**config.mk**
```make
export PLATFORM = asap7
export DESIGN_NAME = xls_stream_serializer
export DESIGN_NICKNAME = d
export VERILOG_FILES = /design/src/rtl/xls_stream_serializer.sv
export SDC_FILE = /design/constraint.sdc
export NUM_CORES = 1
export LEC_CHECK = 0
export ABC_AREA = 1
export ABC_CLOCK_PERIOD_IN_PS = 780
export BUFFER_PORTS_ARGS = -buffer_cell BUFx2_ASAP7_75t_R
export CAP_MARGIN = 20
export CORE_AREA = 1.5 1.5 14.3 9.4
export CORNER = TC
export CTS_CLUSTER_DIAMETER = 30
export DETAILED_ROUTE_END_ITERATION = 10
export DIE_AREA = 0 0 15.8 10.9
export SETUP_SLACK_MARGIN = 5.0
export SLEW_MARGIN = 40
export SYNTH_ARGS = -nofsm -noshare
export SYNTH_HDL_FRONTEND = slang
export SYNTH_SLANG_ARGS = --single-unit
```
**constraint.sdc**
```tcl
# times in ps, capacitances in fF
create_clock -name clk -period 780 [get_ports clk]
set_input_delay 39 -clock clk [delete_from_list [all_inputs] [get_ports clk]]
set_output_delay 39 -clock clk [all_outputs]
set_load 1 [all_outputs]
```
**src/rtl/xls_stream_serializer.sv**
```systemverilog
// Purpose: width-down serializer; splits a Width-bit word into up to Ratio beats of OutWidth bits, LSB beat first.
// Latency: first beat on out_valid the cycle after the word is accepted; one beat per cycle sustained, no bubble between words.
// Backpressure: out_ready low holds the current beat stable; in_ready only rises when idle or when the last beat leaves this cycle.
//
// Ports:
//   clk, rst        single clock; asynchronous active-low reset
//   in_data         word to serialize
//   in_beats        number of valid beats in in_data (0 or > Ratio means Ratio)
//   in_valid/ready  input handshake
//   out_data        current beat
//   out_last        current beat is the final beat of its word
//   out_valid/ready output handshake
module xls_stream_serializer #(
  parameter int Width = 32,
  parameter int Ratio = 4
) (
  input  logic                          clk,
  input  logic                          rst,
  input  logic [Width-1:0]              in_data,
  input  logic [$clog2(Ratio):0]        in_beats,
  input  logic                          in_valid,
  output logic                          in_ready,
  output logic [Width/Ratio-1:0]        out_data,
  output logic                          out_last,
  output logic                          out_valid,
  input  logic                          out_ready
);

  localparam int OutWidth = Width / Ratio;
  localparam int CntWidth = $clog2(Ratio) + 1;

  typedef enum logic [0:0] {
    IDLE = 1'b0,
    SEND = 1'b1
  } state_t;

  state_t                state_q;
  state_t                state_d;
  logic [Width-1:0]      data_q;
  logic [CntWidth-1:0]   idx_q;
  logic [CntWidth-1:0]   total_q;
  logic [CntWidth-1:0]   beats_norm;
  logic                  in_xfer;
  logic                  out_xfer;

  // A zero or oversized beat count means a full word.
  always_comb begin
    beats_norm = in_beats;
    if (in_beats == '0 || in_beats > CntWidth'(Ratio)) begin
      beats_norm = CntWidth'(Ratio);
    end
  end

  // The captured word is shifted down as beats leave, so the current beat
  // always sits in the low OutWidth bits and no wide index mux is needed.
  // Bits above the beat total are never shifted into view because the word
  // is retired (or replaced) on the last beat.
  assign out_data  = data_q[OutWidth-1:0];
  assign out_valid = (state_q == SEND);
  assign out_last  = (state_q == SEND) && (idx_q == total_q - CntWidth'(1));

  // in_ready depends only on state and out_ready; gating with rst keeps it
  // low for the whole reset window even though the state already reads IDLE.
  assign in_ready  = rst && ((state_q == IDLE) || (out_last && out_ready));

  assign in_xfer  = in_valid && in_ready;
  assign out_xfer = out_valid && out_ready;

  always_comb begin
    state_d = state_q;
    case (state_q)
      IDLE: begin
        if (in_xfer) begin
          state_d = SEND;
        end
      end
      SEND: begin
        // A new word arriving on the last-beat cycle keeps us in SEND.
        if (out_xfer && out_last && !in_xfer) begin
          state_d = IDLE;
        end
      end
      default: state_d = IDLE;
    endcase
  end

  always_ff @(posedge clk or negedge rst) begin
    if (!rst) begin
      state_q <= IDLE;
    end else begin
      state_q <= state_d;
    end
  end

  // Data is cleared on reset so out_data reads zero while reset is held.
  always_ff @(posedge clk or negedge rst) begin
    if (!rst) begin
      data_q  <= '0;
      idx_q   <= '0;
      total_q <= CntWidth'(Ratio);
    end else if (in_xfer) begin
      data_q  <= in_data;
      idx_q   <= '0;
      total_q <= beats_norm;
    end else if (out_xfer && !out_last) begin
      data_q  <= data_q >> OutWidth;
      idx_q   <= idx_q + CntWidth'(1);
    end
  end

endmodule

```
# Word level (Yosys, flattened, before mapping)
# Cells that the tools add are included.
[classes]
n_mux = 8
n_bitwise = 1
n_mul = 0
reduce_logical = 14
n_lt_le_gt_ge = 1
n_shift = 0
n_eq_ne = 1
n_addsub = 2
n_div = 0
[ops]
columns = ["cell", "n"]
rows = [
  ["32-bit 2-to-1 mux", 2],
  ["3-bit 2-to-1 mux", 3],
  ["1-bit logical AND", 8],
  ["3-bit by 1-bit adder with 3-bit output, second input constant", 1],
  ["3-bit equality test", 1],
  ["3-bit > comparator, second input constant", 1],
  ["3-bit zero test", 1],
  ["3-bit by 1-bit subtractor with 3-bit output, second input constant", 1],
  ["1-bit zero test", 2],
  ["1-bit logical OR", 2],
  ["1-bit 2-to-1 mux", 2],
  ["1-bit one-hot mux with 2 select lines", 1],
  ["2-bit nonzero test", 1],
  ["1-bit inverter", 1],
]
[totals]
register_bits = 39
mem_count = 0
ram_bits = 0
word_cells = 31
inputBits = 39
mem_bits_ro = 0
latch_bits = 0

# Depth between registers and ports, before layout
[depth]
ltp_word = 11
depth_mapped = 11

# Least setup slack after synthesis
# No wires, ideal clock.
[synth_path]
path_type = "register to register"
start = "reg idx_q[0]"
end = "reg data_q[0]"
path_slack_ps = 472.4
path_buffers = 1
setup_ps = 21.8
t_required_ps = 758.2
arrival_time_ps = 285.8
synth_period_minus_slack_ps = 307.6
stages_incl_launch_ff = 11
cell_sequence = "DFFASRHQNx1 INVx2 AOI21x1 OAI21x1 NOR2x1 NAND3x1 AOI21x1 AOI21x1 BUFx6f NAND2x1 NAND2x1"
[synth_via]
elab_chain_len = 7
elab_cells_between_ends = 10
[synth_rtl]
columns = ["item", "line", "rtl"]
rows = [
  ["from (decl)", "40", "logic [CntWidth-1:0] idx_q;"],
  ["from (signal assigned)", "107", "idx_q <= idx_q + CntWidth'(1);"],
  ["3-bit equality test *", "60", "assign out_last = (state_q == SEND) && (idx_q == total_q - CntWidth'(1));"],
  ["1-bit logical AND *", "60", ""],
  ["1-bit logical AND", "64", "assign in_ready = rst && ((state_q == IDLE) || (out_last && out_ready));"],
  ["1-bit logical OR", "64", ""],
  ["1-bit logical AND", "64", ""],
  ["1-bit logical AND", "66", "assign in_xfer = in_valid && in_ready;"],
  ["32-bit 2-to-1 mux / 2-bit nonzero test (equally long branches)", "-", ""],
  ["to (signal assigned)", "102", "data_q <= in_data;"],
  ["to (signal assigned)", "106", "data_q <= data_q >> OutWidth;"],
  ["to (decl)", "39", "logic [Width-1:0] data_q;"],
]
# Mark *: on every way between the ends. The rest lies on a longest branch, timed or not.
# A chain may end at the register's enable or synchronous reset.

# Worst setup path after layout
[layout_path]
start = "reg idx_q[0]"
end = "out in_ready"
[layout_via]
elab_chain_len = 5
[layout_rtl]
columns = ["item", "line", "rtl"]
rows = [
  ["3-bit equality test", "60", ""],
  ["1-bit logical AND", "60", ""],
  ["1-bit logical AND", "64", ""],
  ["1-bit logical OR", "64", ""],
  ["1-bit logical AND", "64", ""],
  ["to (decl)", "22", "output logic in_ready,"],
]
# Every way passes these cells.

==> impl_metrics.ini <==
[synth]
synth_xor_area_share_pct = 1.59
netlist_area_um2 = 41.2
synthCells = 328
synth_comb_area_leader = simple AND/OR/NAND/NOR gates
yosysSeqAreaShare_pct = 35.9
ys_seq_elements = 39
yosysWarnings = 1
synth_compound_area_share_pct = 13.6
synth-simple-area-share_pct = 37.1
yosys.cell_types.count = 24
syn_area_per_cell_um2 = 0.126
yosys.area_share.adder_pct = 0

[global_route]
grt_overflow = 0
grt_pass1_vias = 2567
grt_max_degree = 42
grt_pass1_wl_um = 1220
grt_usage_pct = 5.48

[clock_network]
postCtsSetupRepairBufs = 0
hold_buffers = 0
cts_resized = 0
cts_sinks = 39
clk_pin_slew_ps = 23
cts_buffers = 5
clock_path_buffers = 2
htreeDepth = 2
clkLatencyLatePin_ps = 56
clockRootBuffer = BUFx4
cts_tree = done

[place]
gp_congestion = 0.531
hpwl_um = 567
io_buffers = 49

[timing]
final.period_utilization_pct = 52.2
fmax_mhz = 2450
finalClockSkew_ps = 3.72
timing.hold.ws_ps = 2.71
final-max-slew-violation-count = 0
rsz0062_at_grt = no
tightest_slew_ps = 164
setup_viol = 0
finalHoldViolCount = 0
tns_ps = 0
fin_crit_ps = 407
slew-limit-headroom_pct = 48.6

[floorplanning]
coreArea_um2 = 96.3
die_h_um = 10.9
die_area_um2 = 172
num_io_pins = 50
initial_core_util_pct = 42.8
die_w_um = 15.8
num_rows = 28

[critical_path]
critical_path_class = reg -> out
ff2ff_path_depth = 9
endpoint_kind = primary output
cp.arrival_ps = 368
critPathLaunchType = flip-flop
crit_required_ps = 741
crit_fanout = 28

[layout]
diodes = 0
drive_gt1_share_pct = 20.5
multi_input_area_um2 = 21.5
area_growth_pct = 16.5
seq_area_um2 = 14.8
fillCellCount = 549
layout.nets = 449

[drt]
routed_wl_um = 746
wl_per_cell_um = 1.60
dr.pass1.iters = 2
final_antenna_net_count = 0
remaining_drc_errors = 0
dr.first_iter.drc_count = 39
viasPerCell = 5.86
via_count = 2724

[hold_path]
hold_depth = 3
hold_path_class = in -> reg

[pwr]
p_per_area_nw_per_um2 = 7420
peakVddDrop_mv = 2.43
p_leak_uw = 0.0315

[run_status]
status = complete, no violations

[run]
cap_viol_max_count = 0
==> cell usage after synthesis <==
master       instances  area (µm²)
AND2x2               2       0.175
AND3x1               2       0.175
AO21x1               4       0.350
AOI21x1              6       0.700
BUFx2               13       0.948
BUFx3                3       0.262
BUFx4f               1       0.117
BUFx6f               5       0.729
DFFASRHQNx1         39        14.8
INVx1               60        2.62
INVx2                3       0.175
NAND2x1            106        9.27
NAND3x1             25        4.01
NAND3x2              1       0.292
NOR2x1               4       0.350
NOR2x2               1       0.146
NOR3x1               1       0.160
OA21x2               1       0.102
OAI21x1             38        4.43
OR2x2                8       0.700
TIEHIx1              1      0.0437
XNOR2x1              1       0.175
XNOR2x2              1       0.160
XOR2x2               2       0.321
==> layout make-up <==
class	instances	share of cell area [%]
clock buffers	6	1.22
inverters	63	5.83
multi-input cells	203	44.8
flip-flops and latches	39	30.8
well taps	56	3.40
tie cells	39	3.55
repair buffers	59	10.4
==> final timing paths <==
kind,from,endpoint,slack [ps]
max in group asynchronous,rst,total_q[2],692
min in group asynchronous,rst,data_q[6],11
max,idx_q[0],in_ready,373
max reg2reg,idx_q[0],idx_q[1],393
min,in_data[24],data_q[24],3
min reg2reg,data_q[24],data_q[24],55
==> per-layer routing <==
metal | vias up | wire length, µm | share of wire (%) | global-route usage, %
M4 | 35 | 64 | 8.6 | 2.35
M3 | 123 | 313 | 42 | 9.21
M2 | 1471 | 335 | 45 | 13.7
M5 | 0 | 32 | 4.3 | 1.77
M7 | - | 0 | 0 | 0
M6 | 0 | 0 | 0 | 0
M1 | 1095 | - | - | -
==> cell usage in the layout (no fill, tap or decap), types with 5 or more instances in the layout <==
master / instances
AOI21x1: 6
BUFx2: 50
BUFx4: 5
DFFASRHQNx1: 39
INVx1: 60
NAND2x1: 106
NAND3x1: 25
OAI21x1: 38
OR2x2: 8
TIEHIx1: 39
==> kinds of logic (layout without fill, tap and decap cells) <==
family	Yosys count	in the layout
xor gates and xnor gates	4	4
and+or+nand+nor	150	150
other	1	39
DFF	39	39
AOI/OAI and AO/OA	49	49
buffers and inverters	85	128
==> power breakdown <==
part / internal (µW) / switching, µW
Clock: 12.9 / 18.4
Sequential: 95.6 / 15.3
Combinational: 81.5 / 133
Total: 190 / 166
==> critical path: stages, from the launching register on <==
cell	delay, ps
DFFASRHQNx1	80
INVx2	25
AOI21x1	18
OAI21x1	15
NOR2x1	23
NAND3x1	19
AOI21x1	19
BUFx3	69
BUFx2	41
==> per-stage QoR <==
stage / worst slack [ps] / power, µW / util [%] / area [µm²] / instances
after CTS: 369 / 360 / 49.8 / 48.0 / 465
after floorplan: 472 / 303 / - / 42.9 / 366
after global placement: 304 / 319 / 48.1 / 46.4 / 453
final: 373 / 356 / 49.8 / 48.0 / 465
after detailed placement: 390 / 328 / 49.2 / 47.4 / 459
after global routing: 357 / 373 / 49.8 / 48.0 / 465
==> sequential cells by signal, indices dropped and copies added, names as in the netlist <==
register	count
data_q	32
idx_q	3
total_q	3
out_valid	1
No activity file was read; power rests on OpenSTA's default activity.
